===== src/rtl/seg7_pkg.sv =====
// Shared types and glyph constants for the 7-segment capture path.
package seg7_pkg;

  localparam int unsigned SEG_W  = 7;
  localparam int unsigned NIB_W  = 4;
  localparam int unsigned CNT_W  = 16;
  localparam int unsigned ERRC_W = 8;

  localparam logic [SEG_W-1:0] SEG7_BLANK = 7'h7F;

  // Active-low segment patterns, bit0=a .. bit6=g
  localparam logic [SEG_W-1:0] GLYPH_0 = 7'h40;
  localparam logic [SEG_W-1:0] GLYPH_1 = 7'h79;
  localparam logic [SEG_W-1:0] GLYPH_2 = 7'h24;
  localparam logic [SEG_W-1:0] GLYPH_3 = 7'h30;
  localparam logic [SEG_W-1:0] GLYPH_4 = 7'h19;
  localparam logic [SEG_W-1:0] GLYPH_5 = 7'h12;
  localparam logic [SEG_W-1:0] GLYPH_6 = 7'h02;
  localparam logic [SEG_W-1:0] GLYPH_7 = 7'h78;
  localparam logic [SEG_W-1:0] GLYPH_8 = 7'h00;
  localparam logic [SEG_W-1:0] GLYPH_9 = 7'h10;
  localparam logic [SEG_W-1:0] GLYPH_A = 7'h08;
  localparam logic [SEG_W-1:0] GLYPH_B = 7'h03;
  localparam logic [SEG_W-1:0] GLYPH_C = 7'h46;
  localparam logic [SEG_W-1:0] GLYPH_D = 7'h21;
  localparam logic [SEG_W-1:0] GLYPH_E = 7'h06;
  localparam logic [SEG_W-1:0] GLYPH_F = 7'h0E;

  typedef enum logic [1:0] {
    IDLE    = 2'd0,
    SETTLE  = 2'd1,
    CAPTURE = 2'd2,
    HOLD    = 2'd3
  } seg7_state_t;

  typedef struct packed {
    logic             err;
    logic [NIB_W-1:0] nibble;
  } seg7_dec_t;

endpackage


===== src/rtl/seg7_glyph_decode.sv =====
// Combinational segment-pattern to hex-nibble lookup; unknown patterns flag err with nibble 0.
module seg7_glyph_decode
  import seg7_pkg::*;
(
  input  logic [SEG_W-1:0] seg_n,
  output seg7_dec_t        dec_c
);

  always_comb begin
    dec_c.err    = 1'b0;
    dec_c.nibble = 4'h0;
    case (seg_n)
      GLYPH_0: dec_c.nibble = 4'h0;
      GLYPH_1: dec_c.nibble = 4'h1;
      GLYPH_2: dec_c.nibble = 4'h2;
      GLYPH_3: dec_c.nibble = 4'h3;
      GLYPH_4: dec_c.nibble = 4'h4;
      GLYPH_5: dec_c.nibble = 4'h5;
      GLYPH_6: dec_c.nibble = 4'h6;
      GLYPH_7: dec_c.nibble = 4'h7;
      GLYPH_8: dec_c.nibble = 4'h8;
      GLYPH_9: dec_c.nibble = 4'h9;
      GLYPH_A: dec_c.nibble = 4'hA;
      GLYPH_B: dec_c.nibble = 4'hB;
      GLYPH_C: dec_c.nibble = 4'hC;
      GLYPH_D: dec_c.nibble = 4'hD;
      GLYPH_E: dec_c.nibble = 4'hE;
      GLYPH_F: dec_c.nibble = 4'hF;
      default: dec_c.err    = 1'b1;
    endcase
  end

endmodule


===== src/rtl/seg7_capture.sv =====
// Multiplexed 7-segment bus receiver: waits for a stable scan slot, decodes it and emits a stream beat.
// Define SEG7_ERR_COUNT_EN to build the saturating illegal-pattern counter on err_count.
module seg7_capture
  import seg7_pkg::*;
#(
  parameter  int unsigned NUM_DIGITS    = 4,
  parameter  int unsigned STABLE_CYCLES = 16,
  localparam int unsigned IDX_W         = (NUM_DIGITS > 1) ? $clog2(NUM_DIGITS) : 1
) (
  input  logic                      clk,
  input  logic                      rst_n,
  input  logic [SEG_W-1:0]          seg_n,
  input  logic [NUM_DIGITS-1:0]     dig_n,
  output logic                      out_valid,
  input  logic                      out_ready,
  output logic [IDX_W-1:0]          out_idx,
  output logic [NIB_W-1:0]          out_nibble,
  output logic                      out_err,
  output logic [4*NUM_DIGITS-1:0]   digits,
  output logic                      ovf,
  input  logic                      ovf_clr,
  output logic [ERRC_W-1:0]         err_count
);

  localparam int unsigned SMP_W = NUM_DIGITS + SEG_W;
  localparam logic [CNT_W-1:0] STABLE_C = CNT_W'(STABLE_CYCLES);

  logic [SEG_W-1:0]      seg_s1, seg_s2;
  logic [NUM_DIGITS-1:0] dig_s1, dig_s2;
  logic [SMP_W-1:0]      smp_c, prev, hold_ref;
  logic [CNT_W-1:0]      cnt, cnt_inc_c;
  logic [IDX_W-1:0]      idx_c, cap_idx;
  logic [3:0]            low_cnt_c;
  logic                  onehot_c;
  seg7_state_t           state, arm_state_c;
  logic [CNT_W-1:0]      arm_cnt_c;
  seg7_dec_t             dec_c;
  logic                  cap_c, load_c, drop_c;

  // Two-flop synchronizers; reset to blank with no digit selected
  always_ff @(posedge clk or negedge rst_n) begin
    if (!rst_n) begin
      seg_s1 <= '1;
      seg_s2 <= '1;
      dig_s1 <= '1;
      dig_s2 <= '1;
    end else begin
      seg_s1 <= seg_n;
      seg_s2 <= seg_s1;
      dig_s1 <= dig_n;
      dig_s2 <= dig_s1;
    end
  end

  assign smp_c = {dig_s2, seg_s2};

  // Exactly-one-low detection and index of the selected digit
  always_comb begin
    low_cnt_c = 4'd0;
    idx_c     = '0;
    for (int i = 0; i < NUM_DIGITS; i++) begin
      if (!dig_s2[i]) begin
        low_cnt_c = low_cnt_c + 4'd1;
        idx_c     = IDX_W'(i);
      end
    end
    onehot_c = (low_cnt_c == 4'd1);
  end

  // Where a fresh sample leads: start settling at count 1, or straight to capture when one sample suffices
  always_comb begin
    cnt_inc_c   = cnt + CNT_W'(1);
    arm_state_c = IDLE;
    arm_cnt_c   = '0;
    if (onehot_c) begin
      arm_cnt_c   = CNT_W'(1);
      arm_state_c = (STABLE_C <= CNT_W'(1)) ? CAPTURE : SETTLE;
    end
  end

  always_ff @(posedge clk or negedge rst_n) begin
    if (!rst_n) begin
      state    <= IDLE;
      cnt      <= '0;
      cap_idx  <= '0;
      prev     <= '1;
      hold_ref <= '1;
    end else begin
      prev <= smp_c;
      case (state)
        IDLE: begin
          state   <= arm_state_c;
          cnt     <= arm_cnt_c;
          cap_idx <= idx_c;
        end
        SETTLE: begin
          if (smp_c != prev) begin
            state   <= arm_state_c;
            cnt     <= arm_cnt_c;
            cap_idx <= idx_c;
          end else begin
            cnt <= cnt_inc_c;
            if (cnt_inc_c >= STABLE_C) state <= CAPTURE;
          end
        end
        CAPTURE: begin
          // prev still holds the sample that satisfied the stability window
          hold_ref <= prev;
          state    <= HOLD;
        end
        HOLD: begin
          if (smp_c != hold_ref) begin
            state   <= arm_state_c;
            cnt     <= arm_cnt_c;
            cap_idx <= idx_c;
          end
        end
        default: state <= IDLE;
      endcase
    end
  end

  seg7_glyph_decode u_decode (
    .seg_n (prev[SEG_W-1:0]),
    .dec_c (dec_c)
  );

  assign cap_c  = (state == CAPTURE);
  assign load_c = cap_c && (!out_valid || out_ready);
  assign drop_c = cap_c && out_valid && !out_ready;

  // Output beat register and per-digit bank
  always_ff @(posedge clk or negedge rst_n) begin
    if (!rst_n) begin
      out_valid  <= 1'b0;
      out_idx    <= '0;
      out_nibble <= '0;
      out_err    <= 1'b0;
      digits     <= '0;
    end else begin
      if (load_c) begin
        out_valid  <= 1'b1;
        out_idx    <= cap_idx;
        out_nibble <= dec_c.nibble;
        out_err    <= dec_c.err;
      end else if (out_valid && out_ready) begin
        out_valid <= 1'b0;
      end
      if (cap_c && !dec_c.err) begin
        for (int i = 0; i < NUM_DIGITS; i++) begin
          if (cap_idx == IDX_W'(i)) digits[4*i +: 4] <= dec_c.nibble;
        end
      end
    end
  end

  // Sticky overflow; a drop in the same cycle beats the clear
  always_ff @(posedge clk or negedge rst_n) begin
    if (!rst_n) begin
      ovf <= 1'b0;
    end else if (drop_c) begin
      ovf <= 1'b1;
    end else if (ovf_clr) begin
      ovf <= 1'b0;
    end
  end

`ifdef SEG7_ERR_COUNT_EN
  logic [ERRC_W-1:0] err_cnt;
  logic              err_hit_c;

  assign err_hit_c = cap_c && dec_c.err;

  always_ff @(posedge clk or negedge rst_n) begin
    if (!rst_n) begin
      err_cnt <= '0;
    end else if (ovf_clr) begin
      err_cnt <= err_hit_c ? ERRC_W'(1) : '0;
    end else if (err_hit_c && (err_cnt != '1)) begin
      err_cnt <= err_cnt + ERRC_W'(1);
    end
  end

  assign err_count = err_cnt;
`else
  assign err_count = '0;
`endif

endmodule


===== config.mk =====
export PLATFORM = asap7
export DESIGN_NAME = seg7_capture
export DESIGN_NICKNAME = d
export VERILOG_FILES = /design/src/rtl/seg7_pkg.sv /design/src/rtl/seg7_glyph_decode.sv /design/src/rtl/seg7_capture.sv
export SDC_FILE = /design/constraint.sdc
export NUM_CORES = 1
export LEC_CHECK = 0
export BUFFER_PORTS_ARGS = -buffer_cell BUFx2_ASAP7_75t_R
export CORE_ASPECT_RATIO = 0.9
export CORE_MARGIN = 1
export CORE_UTILIZATION = 40
export CORNER = TC
export DETAILED_ROUTE_END_ITERATION = 10
export PLACE_DENSITY = 0.68
export SLEW_MARGIN = 20
export SYNTH_ARGS = -nofsm -noshare
export SYNTH_HDL_FRONTEND = slang
export SYNTH_SLANG_ARGS = --single-unit

===== constraint.sdc =====
# times in ps, capacitances in fF
create_clock -name clk -period 320 [get_ports clk]
set_input_delay 32 -clock clk [delete_from_list [all_inputs] [get_ports clk]]
set_output_delay 32 -clock clk [all_outputs]
set_load 0.5 [all_outputs]

# Word-level counts from Yosys, hierarchy flattened
# Index checks and enable logic that the tools add are counted.
# op_classes
n_addsub,4
order_cmp,1
eq_ne,27
mux,25
n_reduce_logical,22
# ops
cell,count
$pmux 4 s15,1
$pmux 16 s3,1
$mux 16,2
$eq 7x7->1 const B,4
$ne 11x11->1,2
$eq 7x5->1 const B,3
$eq 7x6->1 const B,3
$add 16x1->16 const B,1
$ge 16x5->1 const B,1
$reduce_or 16->1,1
$eq 7x2->1 const B,2
$eq 7x4->1 const B,2
$mux 2,7
$add 4x1->4 const B,3
$mux 4,3
$reduce_and 2->1,6
$mux 1,9
$eq 2x2->1 const B,4
$pmux 2 s4,1
$eq 7x3->1 const B,1
$logic_not 7->1,1
$pmux 2 s3,1
$logic_and 1x1->1,5
$eq 2x1->1 const B,2
9 further kinds,13
# totals
register_bits,89
in_bits,15
elab_cells,97

# Logic depth before layout (Yosys ltp)
# Gate-level depths: netlist of run 1.
# logic_depth
depth_word,11
ltp_mapped,9
depth_no_buf,7

# Modules after synthesis
# Synthesis of run 1 repeated with hierarchy kept, for this count alone.
# unflattened
cells_unflattened,449
area_unflattened_um2,65.960
# by_module_without_submodules
mod,instances,cells_each,area_each_um2,seq_area_each_um2
seg7_capture,1,389,59.676,33.738
seg7_glyph_decode,1,60,6.284,0.000

# Worst setup path before layout of run 1
# No wires, ideal clock.
# synth_timing
path_kind,reg-to-reg
startpoint,reg prev[4]
endpoint,reg digits[11]
setup_time_ps,18.9
arrival_time_ps,307.5
required_time_ps,301.1
path_slack_ps,-6.4
path_stages_with_launch,10
path_buffers,2
path_cell_list,DFFASRHQNx1 BUFx2 AND3x1 AND5x1 AO21x1 NOR3x1 AO21x1 BUFx2 NAND2x1 OA21x2
# synth_via
elab_chain_len,4
word_cells_on_any_way,20
classes_between,eq/ne: 15; mux: 1; reduce/logical: 4
# synth_rtl
element,line,rtl
"start, declared",seg7_capture.sv:30,"logic [SMP_W-1:0] smp_c, prev, hold_ref;"
"start signal, assigned",seg7_capture.sv:89,prev <= smp_c;
$eq 7x7->1 (tied with other cells),seg7_glyph_decode.sv:12,case (seg_n)
$reduce_or 16->1 (no line),-,
$logic_and 1x1->1,seg7_capture.sv:149,if (cap_c && !dec_c.err) begin
$reduce_and 2->1 (no line),-,
"end signal, assigned by index",seg7_capture.sv:151,if (cap_idx == IDX_W'(i)) digits[4*i +: 4] <= dec_c.nibble;
"end, declared",seg7_capture.sv:19,"output logic [4*NUM_DIGITS-1:0] digits,"
# Parallel ways exist; a longest one is shown, timed or not.
# A chain may end at the register's enable or synchronous reset.

# Worst setup path after layout of run 1
# layout_timing
startpoint,reg dig_s2[3]
endpoint,reg cnt[12]
# layout_via
elab_chain_len,3
word_cells_on_any_way,6
classes_between,eq/ne: 3; mux: 2; reduce/logical: 1
# layout_rtl
element,line,rtl
"start, declared",seg7_capture.sv:29,"logic [NUM_DIGITS-1:0] dig_s1, dig_s2;"
"start signal, assigned",seg7_capture.sv:51,dig_s2 <= dig_s1;
"$ne 11x11->1, on equally long branches","seg7_capture.sv:97, seg7_capture.sv:112",
$mux 16 or $ne 2x2->1 (tied branches),-,
$pmux 16 s3 or $reduce_and 2->1 (tied branches),-,
"end signal, assigned",seg7_capture.sv:93,cnt <= arm_cnt_c;
"end signal, assigned",seg7_capture.sv:99,cnt <= arm_cnt_c;
"end signal, assigned",seg7_capture.sv:102,cnt <= cnt_inc_c;
"end, declared",seg7_capture.sv:31,"logic [CNT_W-1:0] cnt, cnt_inc_c;"
# Parallel ways exist; a longest one is shown, timed or not.

==> reports/results.txt, run 1 <==
Worst EP arrival: 371 ps
DIE WIDTH: 15.5 um
#FFs+latches synth: 89
Tmin final: 323 ps
Library cells used by synthesis: 35
DR WL M3: 600 um
Commonest non-fill, non-tap cells in the layout: DFFASRHQNx1, TIEHIx1, INVx1, BUFx2, BUFx3
Final hold violations: 0
Crit path max fanout: 6
First-pass GRT wire length: 2020 um
Die H: 14.2 um
M3 Use GR: 13.9%
Design area: 84.2 um^2
P per Cell Area: 6070 nW/um^2
Antenna fix cells: 0
Area grow syn2layout: 27.6%
Worst Hold Class: in2async
CTS buffer count: 9
Final hold slack: 0.816 ps
Worst-Margin Slew: 108 ps
Count of final setup violators: 7
Placed instance count: 686
GR peak layer: M2
Worst Setup Slack, final: -3.34 ps
CP top delay family: simple AND/OR/NAND/NOR gates
Critical Path Source Type: register
Final core utilization: 52.5%
DRC: 0
Bufs on Longest Clock Path: 2
Core area: 160 um^2
Footprint of the multi-input gates: 26.8 um^2
CP Cell Sequence: XNOR2x2, AND5x1, AND5x2, AND5x2, BUFx6f, NAND2x1, OR3x1, NAND2x1
Clock Latency Late Sink: 66 ps
ANT nets after route: 0
Die area: 220 um^2
M2 wire length: 467 um
Root Buffer: BUFx4
GR Util M2: 16.2%
Via/cell ratio: 6.08
GP Congestion: 0.550
Starting DRT DRC Count: 163
Syn_area_per_cell: 0.148 um^2
RSZ-0062 raised after global routing: true
Status: finished, violations left
Max Slew Vio Count: 0
Via count: 4607
Pin count of the biggest net entering global routing: 43
# port buffers: 39
Critical Path Max Stage Delay: 68 ps
Synthesized area: 66.0 um^2
Failing checks: setup timing
Max IR drop VDD: 0.00240 V
F_max: 3090 MHz
Row cnt: 44
Worst Clk Skew: 4.59 ps
Total power draw: 0.511 mW
Total GRT Usage: 7.08%
Reg clk slew, reported paths: 26 ps
M4 wire length: 127 um
CTS tree: done
GR Overflow Total: 0
Crit path buf inv count: 1
Seq/Total Area, Yosys: 51.1%
M4 global-route usage: 2.68%
Total negative setup slack: -10.4 ps
WP data required: 368 ps
Syn Inst Count: 447
DP Area: 77.4 um^2
Slew margin rel.: 66.2%
CTS Sinks: 89
DRT Pass-1 Iters: 4
Number of fill cells: 798
Nets: 680
Final wirelength: 1220 um
WL/cell: 1.61 um
Layout Cells excl Fill: 758
Static Leak: 66.5 nW
Number of synthesis warnings: 1
Number of max-cap violations: 0
Num ports: 48
Critical path class: reg2reg
Detailed placement HPWL: 854 um
Register Area: 33.7 um^2
Layout cell share with drive strength beyond 1: 36.7%
Vias in the first global route: 4308
H-tree Lvls: 3
Final critical-path share of the clock period: 101%
Initial Util: 41.1%
Pre-CTS WS: -8.04 ps
CP Capture Type: register
Crit-path slowest cell: DFFASRHQNx1
## cell usage after synthesis
cell type,n,area (um^2)
OAI21x1,5,0.583
OA211x2,1,0.117
AO21x2,2,0.204
AND2x2,5,0.437
BUFx6f,4,0.583
DFFASRHQNx1,89,33.7
AOI211x1,1,0.175
AOI21x1,7,0.816
OA21x2,36,3.67
AND5x2,2,0.583
TIEHIx1,1,0.0437
NAND2x1,40,3.50
XOR2x2,11,1.76
NOR3x1,1,0.160
NOR2x2,1,0.146
OR3x1,15,1.31
AND3x1,13,1.14
BUFx3,3,0.262
OR5x1,7,0.816
AO21x1,41,3.59
BUFx4f,1,0.117
NAND3x1,1,0.160
TIELOx1,1,0.0437
BUFx2,21,1.53
OAI22x1,2,0.292
AND4x1,5,0.510
OR4x1,9,0.919
XNOR2x2,14,2.25
XNOR2x1,2,0.350
AND5x1,7,0.816
OR2x2,9,0.787
AO221x1,1,0.146
INVx1,80,3.50
NOR2x1,6,0.525
AO22x1,3,0.394
## cell type report
class / instances / share of cell area, %
inverters: 80 / 4.17
clock buffers: 11 / 1.54
repair buffers: 140 / 13.7
multi-input cells: 248 / 31.8
flip-flops and latches: 89 / 40.1
tie cells: 97 / 5.04
clock inverters: 5 / 0.537
well taps: 88 / 3.05
## registers in the layout, summed over array words and instances (netlist names)
| name | cells |
|---|---|
| cnt | 16 |
| seg_s2 | 7 |
| out_nibble | 4 |
| state | 2 |
| ovf | 1 |
| prev | 11 |
| out_idx | 2 |
| hold_ref | 11 |
| out_valid | 1 |
| cap_idx | 2 |
| out_err | 1 |
| digits | 16 |
| seg_s1 | 7 |
| dig_s1 | 4 |
| dig_s2 | 4 |
## per-layer routing
metal | vias up | part of all wire (%)
M1 | 1787 | -
M2 | 2528 | 38
M3 | 264 | 49
M4 | 28 | 10
M5 | 0 | 2.1
M6 | 0 | 0
M7 | - | 0
## final timing paths
check | end | depth (start not counted) | from | slack, ps
setup / recovery | cnt[12] | 8 | dig_s2[3] | -3
hold / removal | cnt[12] | 3 | rst_n | 0.8
setup reg to reg | cnt[12] | 8 | dig_s2[3] | -3
hold reg to reg | seg_s2[6] | 1 | seg_s1[6] | 42
max in group asynchronous | hold_ref[10] | 3 | rst_n | 248
min in group clk | seg_s1[0] | 4 | seg_n[0] | 13
## what timing repair did
action | 4_1_cts | 5_1_grt
setup buffers | 5 | 7
hold endpoints to repair | 30 | 0
resized for setup | 9 | 7
hold buffers | 39 | 0
pin swaps | 8 | 26
cloned | 2 | 3
endpoints found under the setup margin | 27 | 32
## report_power, final
part           leakage [nW]  internal [mW]  switching [mW]
registers              14.0          0.224         0.00870
clock network          2.16         0.0822           0.116
logic                  50.3         0.0395          0.0398
total                  66.5          0.346           0.165
## cells by family after synthesis
group / after synthesis / share of synthesized area [%]
AO/OA/AOI/OAI: 99 / 15.1
XOR/XNOR: 27 / 6.61
buffers and inverters: 109 / 9.08
flip-flops: 89 / 51.1
other: 2 / 0.133
AND/OR/NAND/NOR: 121 / 17.9
## tightest hold or removal path, delay by kind of cell
family	cells	cell delay [ps]
buffers and inverters	3	68
No activity file was read; power rests on OpenSTA's default activity.
==> run 2: changes to the inputs <==
Settings changed: ABC_AREA set to 1, PLACE_DENSITY 0.68 to 0.67.
==> reports/results.txt, run 2 <==
Status: finished, violations left (unchanged)
Failing checks: setup timing (unchanged)
CTS Sinks: 89 (unchanged)
Most frequent cell after synthesis: INVx1 (was DFFASRHQNx1)
DRC: 0 (unchanged)
CTS buffer count: 9 (unchanged)
GR Overflow Total: 0 (unchanged)
H-tree Lvls: 3 (unchanged)
Via/cell ratio: 6.14 (was 6.08)
Initial Util: 40.5% (was 41.1%)
Via count: 5180 (was 4607)
Commonest non-fill, non-tap cell in the layout: INVx1
Clock Latency Late Sink: 65 ps (was 66 ps)
Worst Clk Skew: 4.03 ps (was 4.59 ps)
M4 wire length: 109 um (was 127 um)
P per Cell Area: 5650 nW/um^2 (was 6070 nW/um^2)
Max IR drop VDD: 0.00179 V (was 0.00240 V)
Final wirelength: 1340 um (was 1220 um)
# port buffers: 39 (unchanged)
Die H: 15.1 um (was 14.2 um)
FF-to-FF Start: prev[5] (was dig_s2[3])
Top cells by area, synth: DFFASRHQNx1, NOR2x1, INVx1 (was DFFASRHQNx1, OA21x2, AO21x1)
Number of synthesis warnings: 1 (unchanged)
Total GRT Usage: 6.97% (was 7.08%)
Nets: 759 (was 680)
DRT Pass-1 Iters: 3 (was 4)
WL/cell: 1.59 um (was 1.61 um)
Max layer used: M5 (unchanged)
Final core utilization: 49.8% (was 52.5%)
CP Launch Point: prev[5] (was dig_s2[3])
ANT nets after route: 0 (unchanged)
Synth area leader: DFFASRHQNx1 (unchanged)
Library cells used by synthesis: 35 (unchanged)
Commonest non-fill, non-tap cells in the layout: INVx1, DFFASRHQNx1, TIEHIx1 (was DFFASRHQNx1, TIEHIx1, INVx1, BUFx2, BUFx3)
Critical path capture point: digits[0] (was cnt[12])
Main synth FF type: DFFASRHQNx1 (unchanged)
First-pass GRT wire length: 2230 um (was 2020 um)
GP Congestion: 0.583 (was 0.550)
Reg2Reg Setup Slack: -1 ps (was -3 ps)
Final hold violations: 0 (unchanged)
R2r worst-path depth: 9 (was 8)
Post-synth ARST share: 100% (unchanged)
#FFs+latches synth: 89 (unchanged)
CTS tree: done (unchanged)
DIE WIDTH: 16.5 um (was 15.5 um)
Syn_area_per_cell: 0.142 um^2 (was 0.148 um^2)
Area grow syn2layout: 22.9% (was 27.6%)
Pin count of the biggest net entering global routing: 50 (was 43)
Worst EP arrival: 369 ps (was 371 ps)
RSZ-0062 raised after global routing: true (unchanged)
Vias in the first global route: 4774 (was 4308)
Seq/Total Area, Yosys: 44.4% (was 51.1%)
DR WL M3: 676 um (was 600 um)
Starting DRT DRC Count: 75 (was 163)
Root Buffer: BUFx4 (unchanged)
Worst-Margin Slew: 221 ps (was 108 ps)
WP data required: 368 ps (about the same)
Worst Hold Class: in2async (unchanged)
Reg-to-Reg End: digits[0] (was cnt[12])
Critical path class: reg2reg (unchanged)
Detailed placement HPWL: 1030 um (was 854 um)
Number of max-cap violations: 0 (unchanged)
Die area: 249 um^2 (was 220 um^2)
Num ports: 48 (unchanged)
Syn Inst Count: 534 (was 447)
CP Capture Type: register (unchanged)
Layout cell share with drive strength beyond 1: 28.7% (was 36.7%)
Tmin final: 321 ps (was 323 ps)
Bufs on Longest Clock Path: 2 (unchanged)
Final critical-path share of the clock period: 100% (was 101%)
Synthesized area: 76.0 um^2 (was 66.0 um^2)
M2 wire length: 506 um (was 467 um)
Count of final setup violators: 5 (was 7)
Static Leak: 68.5 nW (was 66.5 nW)
F_max: 3110 MHz (was 3090 MHz)
Row cnt: 48 (was 44)
Crit path max fanout: 6 (unchanged)
Biggest regs: cnt: 16 flops, digits: 16 flops (unchanged)
Worst Setup Slack, final: -1.09 ps (was -3.34 ps)
Antenna fix cells: 0 (unchanged)
Commonest cells in the netlist: INVx1, DFFASRHQNx1, NOR2x1, NAND2x1, OAI21x1 (was DFFASRHQNx1, INVx1, AO21x1, NAND2x1, OA21x2)
Critical Path Source Type: register (unchanged)
Total negative setup slack: -2.76 ps (was -10.4 ps)
Core area: 188 um^2 (was 160 um^2)
Reg clk slew, reported paths: 26 ps (about the same)
Slew margin rel.: 30.8% (was 66.2%)
Top-area cell type share of the netlist area: 44.4% (was 51.1%)
Max Slew Vio Count: 0 (unchanged)
run 2: cell types whose count changed after synthesis, sizes merged, moves of 16 or more:
| cell | change |
|---|---|
| OAI21 | +22 |
| OA21 | -32 |
| OAI22 | +16 |
| NOR2 | +58 |
| AO21 | -17 |
| NAND2 | +20 |
| INV | +22 |
| NAND3 | +18 |
run 2: worst min-delay path by stage:
stage                    from  cells after the start   endpoint  slack, ps
floorplan               rst_n                      0  dig_s1[0]          5
global placement     seg_n[0]                      1  seg_s1[0]         37
detailed placement   seg_n[0]                      1  seg_s1[0]         37
CTS                 out_ready                      4  out_valid          6
global route        out_ready                      4  out_valid          6
finish                  rst_n                      2   state[1]          7
run 2: kinds of logic (layout without fill, tap and decap cells):
group / after synthesis / after routing / synth area share, %
simple gates: 194 / 194 / 26.3
other cells: 2 / 97 / 0.115
flops: 89 / 89 / 44.4
buf+inv: 127 / 246 / 9.02
xor+xnor: 27 / 27 / 5.70
compound gates: 95 / 95 / 14.5
run 2: final cells by class:
type	instances	area [um^2]
fill	958	94.1
multi-input combinational	316	35.7
sequential	89	33.7
timing repair buffer	129	10.6
inverter	102	4.62
tie	97	4.24
tap	96	2.80
clock buffer	14	1.62
clock inverter	1	0.102
run 2: critical path, cell delays in order, from the launching register on:
cell and delay, ps:
DFFASRHQNx1 79, BUFx3 30, OR3x1 35, OR3x1 39, NAND3x1 23, NOR2x2 15, AOI21x1 21, BUFx6f 29
NAND3x1 15, NAND2x2 16
run 2: repair_timing:
item                                    CTS  global route
endpoints found under the setup margin   13            22
hold endpoints to repair                 16             0
hold buffers                             38             0
pin swaps                                 1            11
gates cloned                              0             1
resized for setup                         0             8
setup buffers                             4             4
run 2: where the power goes:
group	switching (mW)	internal (mW)	leakage, nW
clock network	0.107	0.0926	2.12
registers	0.00918	0.225	14.1
logic	0.0552	0.0392	52.3
run 2: per-stage QoR:
step / instances / worst slack (ps) / power (mW) / instance area (um^2) / hold WS [ps]
after global routing: 844 / -9.06 / 0.550 / 93.4 / 6.01
after detailed placement: 782 / -2.62 / 0.326 / 87.6 / 37.5
after global placement: 782 / 0.621 / 0.325 / 87.6 / 37.4
after CTS: 839 / -0.696 / 0.532 / 92.5 / 6.20
after floorplan: 629 / -14.4 / 0.304 / 80.1 / 5.33
final: 844 / -1.09 / 0.528 / 93.4 / 6.71
run 2: per-layer routing:
layer  vias to the layer above  track usage, %
M1                        1998               -
M2                        2892            16.1
M3                         248            13.7
M4                          42            1.85
M5                           0            2.54
M6                           0               0
M7                           -               0
